[src/rtl/peripheral_spram_wb_master.sv]
// Wishbone B3 burst initiator: accepts one command at a time and runs a classic cycle or
// an incrementing/wrapping CTI/BTE burst, streaming write data in and read data out.
module peripheral_spram_wb_master #(
  parameter int unsigned DW = 32,
  parameter int unsigned AW = 32,
  parameter int unsigned LW = 5
) (
  input  logic            wb_clk_i,
  input  logic            wb_rst_i,
  input  logic            cmd_valid_i,
  output logic            cmd_ready_o,
  input  logic            cmd_we_i,
  input  logic [AW-1:0]   cmd_adr_i,
  input  logic [LW-1:0]   cmd_len_i,
  input  logic [1:0]      cmd_bte_i,
  input  logic [DW-1:0]   wdat_i,
  input  logic [DW/8-1:0] wsel_i,
  input  logic            wvalid_i,
  output logic            wready_o,
  output logic [DW-1:0]   rdat_o,
  output logic            rvalid_o,
  output logic            done_o,
  output logic            err_o,
  output logic [AW-1:0]   wb_adr_o,
  output logic [DW-1:0]   wb_dat_o,
  output logic [DW/8-1:0] wb_sel_o,
  output logic            wb_we_o,
  output logic [2:0]      wb_cti_o,
  output logic [1:0]      wb_bte_o,
  output logic            wb_cyc_o,
  output logic            wb_stb_o,
  input  logic [DW-1:0]   wb_dat_i,
  input  logic            wb_ack_i,
  input  logic            wb_err_i
);

  localparam int unsigned BW = DW / 8;
  localparam int unsigned OB = $clog2(BW);

  typedef enum logic [1:0] {IDLE, WDATA, BURST, DONE} state_t;

  state_t        state;
  logic          we_q;
  logic [1:0]    bte_q;
  logic          single_q;
  logic [LW-1:0] rem_q;

  logic          beat_ack;
  logic          beat_err;
  logic          more;
  logic [LW-1:0] rem_nxt;
  logic [AW-1:0] adr_inc;
  logic [AW-1:0] inc_mask;
  logic [AW-1:0] adr_nxt;

  function automatic logic [2:0] cti_of(input logic [LW-1:0] rem, input logic single);
    if (rem > LW'(1)) return 3'b010;
    return single ? 3'b000 : 3'b111;
  endfunction

  // Beat qualification and next-address generation; wrap bursts only carry within the beat-index field.
  always_comb begin
    beat_err = (state == BURST) && wb_stb_o && wb_err_i;
    beat_ack = (state == BURST) && wb_stb_o && wb_ack_i && !wb_err_i;
    more     = rem_q > LW'(1);
    rem_nxt  = rem_q - LW'(1);
    wready_o = (state == WDATA) || (beat_ack && we_q && more);
    adr_inc  = wb_adr_o + AW'(BW);
    case (bte_q)
      2'd1:    inc_mask = AW'(3) << OB;
      2'd2:    inc_mask = AW'(7) << OB;
      2'd3:    inc_mask = AW'(15) << OB;
      default: inc_mask = '1;
    endcase
    adr_nxt = (wb_adr_o & ~inc_mask) | (adr_inc & inc_mask);
  end

  always_ff @(posedge wb_clk_i or posedge wb_rst_i) begin
    if (wb_rst_i) begin
      state       <= IDLE;
      cmd_ready_o <= 1'b1;
      we_q        <= 1'b0;
      bte_q       <= 2'b00;
      single_q    <= 1'b0;
      rem_q       <= '0;
      rdat_o      <= '0;
      rvalid_o    <= 1'b0;
      done_o      <= 1'b0;
      err_o       <= 1'b0;
      wb_adr_o    <= '0;
      wb_dat_o    <= '0;
      wb_sel_o    <= '0;
      wb_we_o     <= 1'b0;
      wb_cti_o    <= 3'b000;
      wb_bte_o    <= 2'b00;
      wb_cyc_o    <= 1'b0;
      wb_stb_o    <= 1'b0;
    end else begin
      rvalid_o <= 1'b0;
      done_o   <= 1'b0;
      case (state)
        IDLE: begin
          if (cmd_valid_i) begin
            cmd_ready_o <= 1'b0;
            err_o       <= 1'b0;
            we_q        <= cmd_we_i;
            wb_we_o     <= cmd_we_i;
            bte_q       <= cmd_bte_i;
            wb_adr_o    <= cmd_adr_i;
            rem_q       <= (cmd_len_i == '0) ? LW'(1) : cmd_len_i;
            single_q    <= (cmd_len_i <= LW'(1));
            wb_cti_o    <= (cmd_len_i > LW'(1)) ? 3'b010 : 3'b000;
            wb_bte_o    <= (cmd_len_i > LW'(1)) ? cmd_bte_i : 2'b00;
            if (cmd_we_i) begin
              state <= WDATA;
            end else begin
              state    <= BURST;
              wb_cyc_o <= 1'b1;
              wb_stb_o <= 1'b1;
              wb_sel_o <= '1;
            end
          end
        end
        WDATA: begin
          if (wvalid_i) begin
            wb_dat_o <= wdat_i;
            wb_sel_o <= wsel_i;
            wb_cyc_o <= 1'b1;
            wb_stb_o <= 1'b1;
            state    <= BURST;
          end
        end
        BURST: begin
          if (beat_err) begin
            wb_cyc_o <= 1'b0;
            wb_stb_o <= 1'b0;
            err_o    <= 1'b1;
            done_o   <= 1'b1;
            state    <= DONE;
          end else if (beat_ack) begin
            rem_q <= rem_nxt;
            if (!we_q) begin
              rdat_o   <= wb_dat_i;
              rvalid_o <= 1'b1;
            end
            if (!more) begin
              wb_cyc_o <= 1'b0;
              wb_stb_o <= 1'b0;
              done_o   <= 1'b1;
              state    <= DONE;
            end else begin
              wb_adr_o <= adr_nxt;
              wb_cti_o <= cti_of(rem_nxt, single_q);
              // A write with no data ready pauses the strobe but keeps the bus cycle owned.
              if (we_q && !wvalid_i) begin
                wb_stb_o <= 1'b0;
                state    <= WDATA;
              end else if (we_q) begin
                wb_dat_o <= wdat_i;
                wb_sel_o <= wsel_i;
              end
            end
          end
        end
        DONE: begin
          cmd_ready_o <= 1'b1;
          err_o       <= 1'b0;
          state       <= IDLE;
        end
        default: state <= IDLE;
      endcase
    end
  end

endmodule

[config.mk]
export PLATFORM = ihp-sg13g2
export DESIGN_NAME = peripheral_spram_wb_master
export DESIGN_NICKNAME = d
export VERILOG_FILES = /design/src/rtl/peripheral_spram_wb_master.sv
export SDC_FILE = /design/constraint.sdc
export NUM_CORES = 1
export LEC_CHECK = 0
export ABC_AREA = 1
export BUFFER_PORTS_ARGS = -buffer_cell sg13g2_buf_2
export CELL_PAD_IN_SITES_DETAIL_PLACEMENT = 1
export CELL_PAD_IN_SITES_GLOBAL_PLACEMENT = 1
export CORE_MARGIN = 22
export CORE_UTILIZATION = 43
export CTS_CLUSTER_DIAMETER = 120
export CTS_CLUSTER_SIZE = 4
export DETAILED_ROUTE_END_ITERATION = 6
export GPL_TIMING_DRIVEN = 1
export PLACE_DENSITY_LB_ADDON = 0.1
export RECOVER_POWER = 100
export SLEW_MARGIN = 15
export SYNTH_ARGS = -nofsm -noshare
export SYNTH_HDL_FRONTEND = slang
export SYNTH_SLANG_ARGS = --single-unit
[constraint.sdc]
create_clock -name wb_clk_i -period 4.26 [get_ports wb_clk_i]
set_input_delay 0.213 -clock wb_clk_i [delete_from_list [all_inputs] [get_ports wb_clk_i]]
set_output_delay 0.213 -clock wb_clk_i [all_outputs]
set_load 0.05 [all_outputs]
==> results of run 1 <==
worst max-delay path: stages, from the launching register on:
cell	delay (ns)
dfrbpq_1	0.24
nand2_1	0.15
nor4_1	0.38
nor2_2	0.10
nor2_1	0.08
nand4_1	0.42
buf_1	0.25
buf_1	0.21
buf_1	0.22
mux2_1	0.18
final cells by class:
class,count,share of cell area
clock inverter,7,0.00276
sequential,121,0.430
inverter,62,0.0255
clock buffer,49,0.109
multi-input combinational,366,0.274
timing repair buffer,274,0.159
registers in the layout, indices dropped and copies added, names as in the netlist, 2 cells and up:
| signal | count |
|---|---|
| wb_adr_o | 32 |
| state | 2 |
| wb_cti_o | 2 |
| wb_dat_o | 32 |
| rdat_o | 32 |
| wb_bte_o | 2 |
| rem_q | 5 |
| bte_q | 2 |
| wb_sel_o | 4 |
cells by family (layout without fill, tap and decap cells):
logic type | after synthesis | count (layout)
XOR/XNOR | 2 | 2
buffers and inverters | 87 | 392
multiplexers | 67 | 67
AO/OA/AOI/OAI | 106 | 106
flip-flops | 121 | 121
AND/OR/NAND/NOR | 191 | 191
report_power, final:
group / switching, W / internal, W
clock: 0.000460 / 0.00112
combinational: 0.00168 / 0.000671
sequential: 0.000236 / 0.00232
total: 0.00238 / 0.00410
worst paths after layout:
kind	depth (start not counted)	from	end	slack, ns
min in group asynchronous	2	wb_rst_i	wb_dat_o[9]	0.17
min	3	cmd_adr_i[17]	wb_adr_o[17]	0.03
max in group asynchronous	6	wb_rst_i	rdat_o[14]	3.14
min reg2reg	2	wb_bte_o[1]	wb_bte_o[1]	0.29
max	9	state[1]	wb_dat_o[1]	1.92
max reg2reg	9	state[1]	wb_dat_o[1]	1.92
per-stage QoR:
stage	area [um^2]	worst slack (ns)	hold slack (ns)
5_1_grt	13800	1.70	0.00129
2_1_floorplan	10400	1.77	0.270
3_3_place_gp	12500	2.21	0.282
3_5_place_dp	12500	2.13	0.286
4_1_cts	14000	2.11	0.00208
6_report	13800	1.92	0.0265
layout by cell type, fill, tap and decap left out, drive strengths merged:
| cell type | count |
|---|---|
| and2 | 4 |
| nand2b | 9 |
| a22oi | 12 |
| inv | 69 |
| dfrbpq | 121 |
| buf | 323 |
| nand4 | 8 |
| nor3 | 13 |
| xnor2 | 2 |
| nand2 | 79 |
| nor2b | 7 |
| a21o | 2 |
| a21oi | 34 |
| nor4 | 3 |
| nand3 | 19 |
| and3 | 1 |
| o21ai | 58 |
| nor2 | 48 |
| mux2 | 67 |
layer usage:
metal	global-route usage	vias to the layer above	routed length (um)
Metal1	-	2629	-
Metal2	0.250	2508	16000
Metal3	0.158	57	13400
Metal4	0.000902	2	298
Metal5	0	-	20
==> metrics, run 1 <==
Cell Pwr Density=470 nW/um^2; critical path peak fanout=8; I/O Buffers=226; # Taps=0; LEAKAGE=612 nW; RePlAce Congestion=0.609; Clock Pin Slew Worst Setup and Hold Paths=0.02 ns; XOR/XNOR Fraction of Synth Area=0.00280; initial DRC count=220; # diodes=0; worst-margin pin slew=0.537 ns; clk_skew=0.00766 ns; Final Power=0.00648 W; largest cells by area after synthesis=dfrbpq_1 (57%), mux2_1 (12%), nand2_1 (5.2%); final core occ=0.588; count of cell types in the netlist=29; compound-cell area share of the yosys netlist=0.0954; I/O pin count=227; max frequency=427 MHz; Storage cell area=5930 um^2; die span in x=199 um; Mapped Area=10400 um^2; Final nets=988; Max Slew Vio Count=0; Top FF cell, synth=dfrbpq_1; total wire length=29800 um; Initial Util=0.443; failing checks=fanout limit; Syn Inst Count=574; register bit total from synthesis=121; relative slew slack=0.786; Synth Area per Inst=18.1 um^2; DR vias/cell=5.91; vias in the first global route=5645; status=complete, but fails checks; final std cells w/o fill=879; gr usage total=0.0995; Site Rows=40; post-synthesis mux area share=0.117; RSZ-0062 raised after global routing=no; H-tree depth=5; Routed Antenna Nets=0; first-pass GRT wire length=43900 um; top-count cell post-synth=dfrbpq_1; CTS tree=built; Inserted Clock Buffers=49; cts hold-fix bufs=0; final hold vios=0; Setup-failing EPs final=0; Setup crit end kind=register; Worst VDD drop=4.03 mV; WP data required=4.51 ns; most instantiated cells after synthesis=dfrbpq_1 (121), nand2_1 (75), mux2_1 (67); Tmin final=2.34 ns; Root Buffer=buf_8; main combinational cell family by area after synthesis=simple AND/OR/NAND/NOR gates; largest area contributor in the netlist=dfrbpq_1; syn nets=688; Residual DRC=0; fin crit share=0.549; YS warnings=1; max-fanout violation count=1; largest net degree at the start of global routing=17; initial antenna violation count=0; Clock Path Buffers=3; Post-CTS Setup Bufs=0; post-synthesis simple-gate area fraction=0.153; Max-Cap Viols=0; cts repair resizes=0; wire per inst=33.9 um; Multi-input gate area=3780 um^2; FILL cells=1586; Hold WC Path Type=in2reg; Skew-Pair Late Insertion Delay=0.37 ns; die area=39700 um^2; Critical Path AT=2.59 ns; share of cells above drive strength 1=0.191; Yosys top cell area share=0.571; CTS Sinks=121; WS Path Type=reg2reg; startpoint types=register; Area Growth Syn to Fin=33.0%; Post-Route Setup TNS=0 ns; DR vias=5196; placed insts=823; grt total ovfl=0; DR pass1 iterations=4; core area=23400 um^2; HPWL after DPL=23100 um; die height=199 um; Seq/Total Area, Yosys=0.571
Note: power is estimated with default switching activity, not from simulation.
==> run 2: changes to the inputs <==
Settings changed: CORE_UTILIZATION 43 to 36.
Clock period 4.26 ns to 2.1 ns, I/O delays scaled along.
==> run 2 against run 1 <==
The flow still finishes with violations (fanout limit). Die area up 15%. Register-to-register slack worse by 1.6 ns. First-iteration DRC count down 1.4%. Worst setup slack worse by 1.6 ns. Clock power up 100%. Routed wire length up 7.9%. Critical path type unchanged. Critical endpoint is now wb_dat_o[15]. Largest power group unchanged.
==> metrics, run 2 (synthesized netlist as in run 1, its figures left out) <==
worst flop-to-flop path endpoint=wb_dat_o[15]; Site Rows=44; Critical Path Start=state[0]; CTS tree=built; internal cell power=0.00843 W; Tmin final=1.79 ns; WP data required=2.35 ns; Final Power=0.0133 W; Initial Util=0.368; die span in x=214 um; reg2reg setup slack=0.31 ns; HPWL after DPL=23100 um; RSZ-0062 raised after global routing=no; commonest cells after routing, fill and taps aside=buf_1 (163), dfrbpq_1 (121), buf_2 (114), dlygate4sd3_1 (104), nand2_1 (78); DR vias=5573; first-pass GRT wire length=47200 um; Post-CTS Setup Bufs=0; total wire length=32100 um; Worst VDD drop=13.2 mV; clock group share of total power=0.241; DR vias/cell=5.65; wire per inst=32.5 um; Seq pwr share=0.389; Clock Path Buffers=3; commonest non-fill, non-tap cell in the layout=buf_1; switch share=0.367; WHS Path Cells=4; Area after DPL=12600 um^2; Root Buffer=buf_8; WS Path Type=reg2reg; # Taps=0; # diodes=0; global route hottest layer=Metal2; GR Util Metal2=0.242; initial DRC count=217; critical path peak fanout=8; NetSw=0.00489 W; combinational power share=0.370; die height=214 um; startpoint types=register; I/O Buffers=226; Post-Route Setup TNS=0 ns; Setup crit end kind=register; vias in the first global route=6166; Critical Path AT=2.04 ns; die area=45700 um^2; Routed Antenna Nets=0; Inserted Clock Buffers=49; clk_skew=0.00982 ns; crit path to=wb_dat_o[15]; Cell Pwr Density=858 nW/um^2; post-place setup slack=0.379 ns; status=complete, but fails checks; max-fanout violation count=1; largest net degree at the start of global routing=17; grt total ovfl=0; r2r startpoint=state[0]; relative slew slack=0.811; max frequency=558 MHz; Skew-Pair Late Insertion Delay=0.37 ns; share of cells above drive strength 1=0.174; I/O pin count=227; H-tree depth=5; Area Growth Syn to Fin=49.7%; worst-margin pin slew=0.473 ns; design area=15500 um^2; fin worst setup slack=0.309 ns; Clock Pin Slew Worst Setup and Hold Paths=0.03 ns; failing checks=fanout limit; Metal4 capacity usage during global routing=0.00324; R2R depth=10; routing usage on Metal3=0.140; initial antenna violation count=0; core area=28200 um^2; CTS Sinks=121; Setup-failing EPs final=0; largest registers=rdat_o x32, wb_adr_o x32, wb_dat_o x32; DR pass1 iterations=4; cts repair resizes=0; Final nets=1096; LEAKAGE=832 nW; RePlAce Congestion=0.583; final hold vios=0; Max-Cap Viols=0; fin crit share=0.853; Hold WC Path Type=in2reg; gr usage total=0.0933; Residual DRC=0; Max Slew Vio Count=0
[run 2: worst min path at each step]
stage                        from            to  slack, ns
floorplan                cmd_we_i          we_q       0.20
global placement    cmd_adr_i[24]  wb_adr_o[24]       0.28
detailed placement  cmd_adr_i[11]  wb_adr_o[11]       0.29
CTS                      wb_rst_i   wb_adr_o[6]      0.001
global route        cmd_adr_i[22]  wb_adr_o[22]       0.02
finish               cmd_adr_i[5]   wb_adr_o[5]       0.02
[run 2: timing repair]
item,4_1_cts,5_1_grt
endpoints found under the setup margin,0,0
endpoints found under the hold margin,106,0
hold buffers,104,0
[run 2: worst max-delay path, stage by stage, from the launching register on]
cell	delay, ns
dfrbpq_1	0.18
inv_2	0.06
nand2_1	0.10
inv_1	0.12
nor2_1	0.27
nor2_1	0.10
nand4_1	0.05
buf_1	0.20
buf_2	0.21
buf_1	0.18
mux2_1	0.20
[run 2: routing by layer]
layer   vias to the layer above  routed length [um]
Metal5                        -                   0
Metal4                        0                 603
Metal3                       60               13700
Metal2                     2667               17800
Metal1                     2846                   -
[run 2: final cells by class]
class / count / area [um^2]
timing repair buffer: 382 / 3930
inverter: 62 / 341
clock inverter: 7 / 38.1
sequential: 121 / 5930
fill: 1860 / 12700
multi-input combinational: 366 / 3790
clock buffer: 49 / 1500
[run 2: per-stage QoR]
step	hold slack [ns]	utilization	std cells
final	0.0185	0.551	987
after global routing	0.0193	0.551	987
after CTS	0.00123	0.561	987
after detailed placement	0.288	0.446	827
after global placement	0.281	0.445	826
after floorplan	0.204	-	574
[run 2: power groups by stage]
stage | clock network (W) | registers, W | logic, W
2_1_floorplan | 0 | 0.00669 | 0.00202
3_3_place_gp | 0 | 0.00516 | 0.00499
3_5_place_dp | 0 | 0.00520 | 0.00504
4_1_cts | 0.00321 | 0.00518 | 0.00521
5_1_grt | 0.00336 | 0.00528 | 0.00533
6_report | 0.00321 | 0.00518 | 0.00493
==> run 3: changes to the inputs <==
Settings changed: CAP_MARGIN from default to 20, CORE_MARGIN 22 to 20, CORE_UTILIZATION 36 to 43.
Clock period 2.1 ns to 2.2 ns, I/O delays scaled along.
==> run 3 against run 2 <==
The flow still finishes with violations (fanout limit). Cell area is 0.30% lower. Die area is 17% lower. Clock-buffer cell count unchanged. Global-route usage up 3.0 points. Worst setup slack better by 0.042 ns. Clock power is 3% lower. Sequential cell count unchanged. Worst hold slack got worse by 0.0024 ns. Combinational power is 2% lower.
==> metrics, run 3 (synthesized netlist as in run 1, its figures left out) <==
DR vias/cell=5.95; RSZ-0062 raised after global routing=no; grt total ovfl=0; Seq pwr share=0.387; status=complete, but fails checks; commonest cells after routing, fill and taps aside=buf_1 (164), dfrbpq_1 (121), buf_2 (113), dlygate4sd3_1 (101), nand2_1 (78); Hold WC Path Type=in2reg; Area Growth Syn to Fin=49.2%; Multi-input gate area=3800 um^2; final std cells w/o fill=983; CTS tree=built; Cell Pwr Density=836 nW/um^2; first-pass GRT wire length=51900 um; die span in x=195 um; Max Slew Vio Count=0; worst-margin pin slew=0.582 ns; die area=38200 um^2; placed insts=826; startpoint types=register; Post-CTS Setup Bufs=0; Skew-Pair Late Insertion Delay=0.37 ns; initial DRC count=392; share of cells above drive strength 1=0.174; reg2reg setup slack=0.35 ns; HPWL after DPL=22700 um; final hold vios=0; Setup crit end kind=register; max-fanout violation count=1; # diodes=0; Clock Pin Slew Worst Setup and Hold Paths=0.02 ns; switch share=0.378; Residual DRC=0; Storage cell area=5930 um^2; wire per inst=35.9 um; critical path peak fanout=8; clk_skew=0.00757 ns; Worst VDD drop=7.32 mV; I/O pin count=227; DR vias=5852; internal cell power=0.00805 W; max frequency=541 MHz; WP data required=2.45 ns; total wire length=35300 um; DR pass1 iterations=4; fin crit share=0.840; Clock Path Buffers=3; Post-Route Setup TNS=0 ns; commonest non-fill, non-tap cell in the layout=buf_1; largest registers=rdat_o x32, wb_adr_o x32, wb_dat_o x32; largest net degree at the start of global routing=17; Inserted Clock Buffers=49; gr usage total=0.123; Max-Cap Viols=0; FILL cells=1493; relative slew slack=0.768; Tmin final=1.85 ns; hold_ws=0.0161 ns; LEAKAGE=530 nW; combinational power share=0.372; # Taps=0; initial antenna violation count=0; die height=195 um; Routed Antenna Nets=0; clock group share of total power=0.241; H-tree depth=5; Site Rows=40; Setup-failing EPs final=0; CTS Sinks=121; Initial Util=0.443; Critical Path AT=2.10 ns; Root Buffer=buf_8; vias in the first global route=6231; I/O Buffers=226; core area=23400 um^2; WS Path Type=reg2reg; Final Power=0.0129 W; Final nets=1092; NetSw=0.00489 W; RePlAce Congestion=0.660; failing checks=fanout limit
## run 3: cell count changes in the layout (fill, tap and decap cells not counted), sizes merged
| cell | previous run | this run |
|---|---|---|
| buf | 327 | 326 |
| dlygate4sd3 | 104 | 101 |
## run 3: path summary, 6_finish.rpt
check | start | endpoint | depth (start not counted)
worst min-delay path | cmd_adr_i[4] | wb_adr_o[4] | 3
max in group asynchronous | wb_rst_i | wb_dat_o[26] | 6
worst min register to register | rem_q[4] | rem_q[4] | 2
min in group asynchronous | wb_rst_i | rdat_o[6] | 3
worst max register to register | state[1] | wb_dat_o[0] | 8
worst max-delay path | state[1] | wb_dat_o[0] | 8
## run 3: layout make-up
| cell class | instances | area share |
|---|---|---|
| Sequential cell | 121 | 0.383 |
| Inverter | 62 | 0.0227 |
| Clock inverter | 7 | 0.00246 |
| Multi-Input combinational cell | 366 | 0.245 |
| Clock buffer | 49 | 0.0971 |
| Timing Repair Buffer | 378 | 0.250 |
## run 3: power by group through the flow
stage	registers (W)	clock network (W)	logic, W
after floorplan	0.00638	0	0.00193
after global routing	0.00509	0.00325	0.00515
final	0.00501	0.00312	0.00481
after CTS	0.00497	0.00308	0.00496
after global placement	0.00493	0	0.00468
after detailed placement	0.00496	0	0.00477
## run 3: critical path, cell delays in order, from the launching register on
cell and delay (ns):
dfrbpq_1 0.24, nand2_2 0.13, inv_1 0.16, buf_1 0.22, nand3_1 0.18, nand4_1 0.09
buf_1 0.20, buf_1 0.29, mux2_1 0.23
## run 3: layer usage
| layer | GRT usage | routed length [um] | vias to the layer above |
|---|---|---|---|
| Metal3 | 0.177 | 14600 | 134 |
| Metal4 | 0.00464 | 1090 | 2 |
| Metal2 | 0.328 | 19700 | 2876 |
| Metal5 | 0 | 0 | - |
| Metal1 | - | - | 2840 |
## run 3: timing repair
item | 4_1_cts | 5_1_grt
resized for setup | 0 | 0
endpoints found under the hold margin | 103 | 0
hold buffers | 101 | 0
## run 3: metrics by stage
stage / instance area [um^2] / utilization / worst slack [ns]
detailed placement: 12500 / 0.535 / 0.466
finish: 15500 / 0.661 / 0.351
floorplan: 10400 / - / 0.695
CTS: 15700 / 0.671 / 0.442
global placement: 12500 / 0.535 / 0.578
global route: 15500 / 0.661 / 0.180
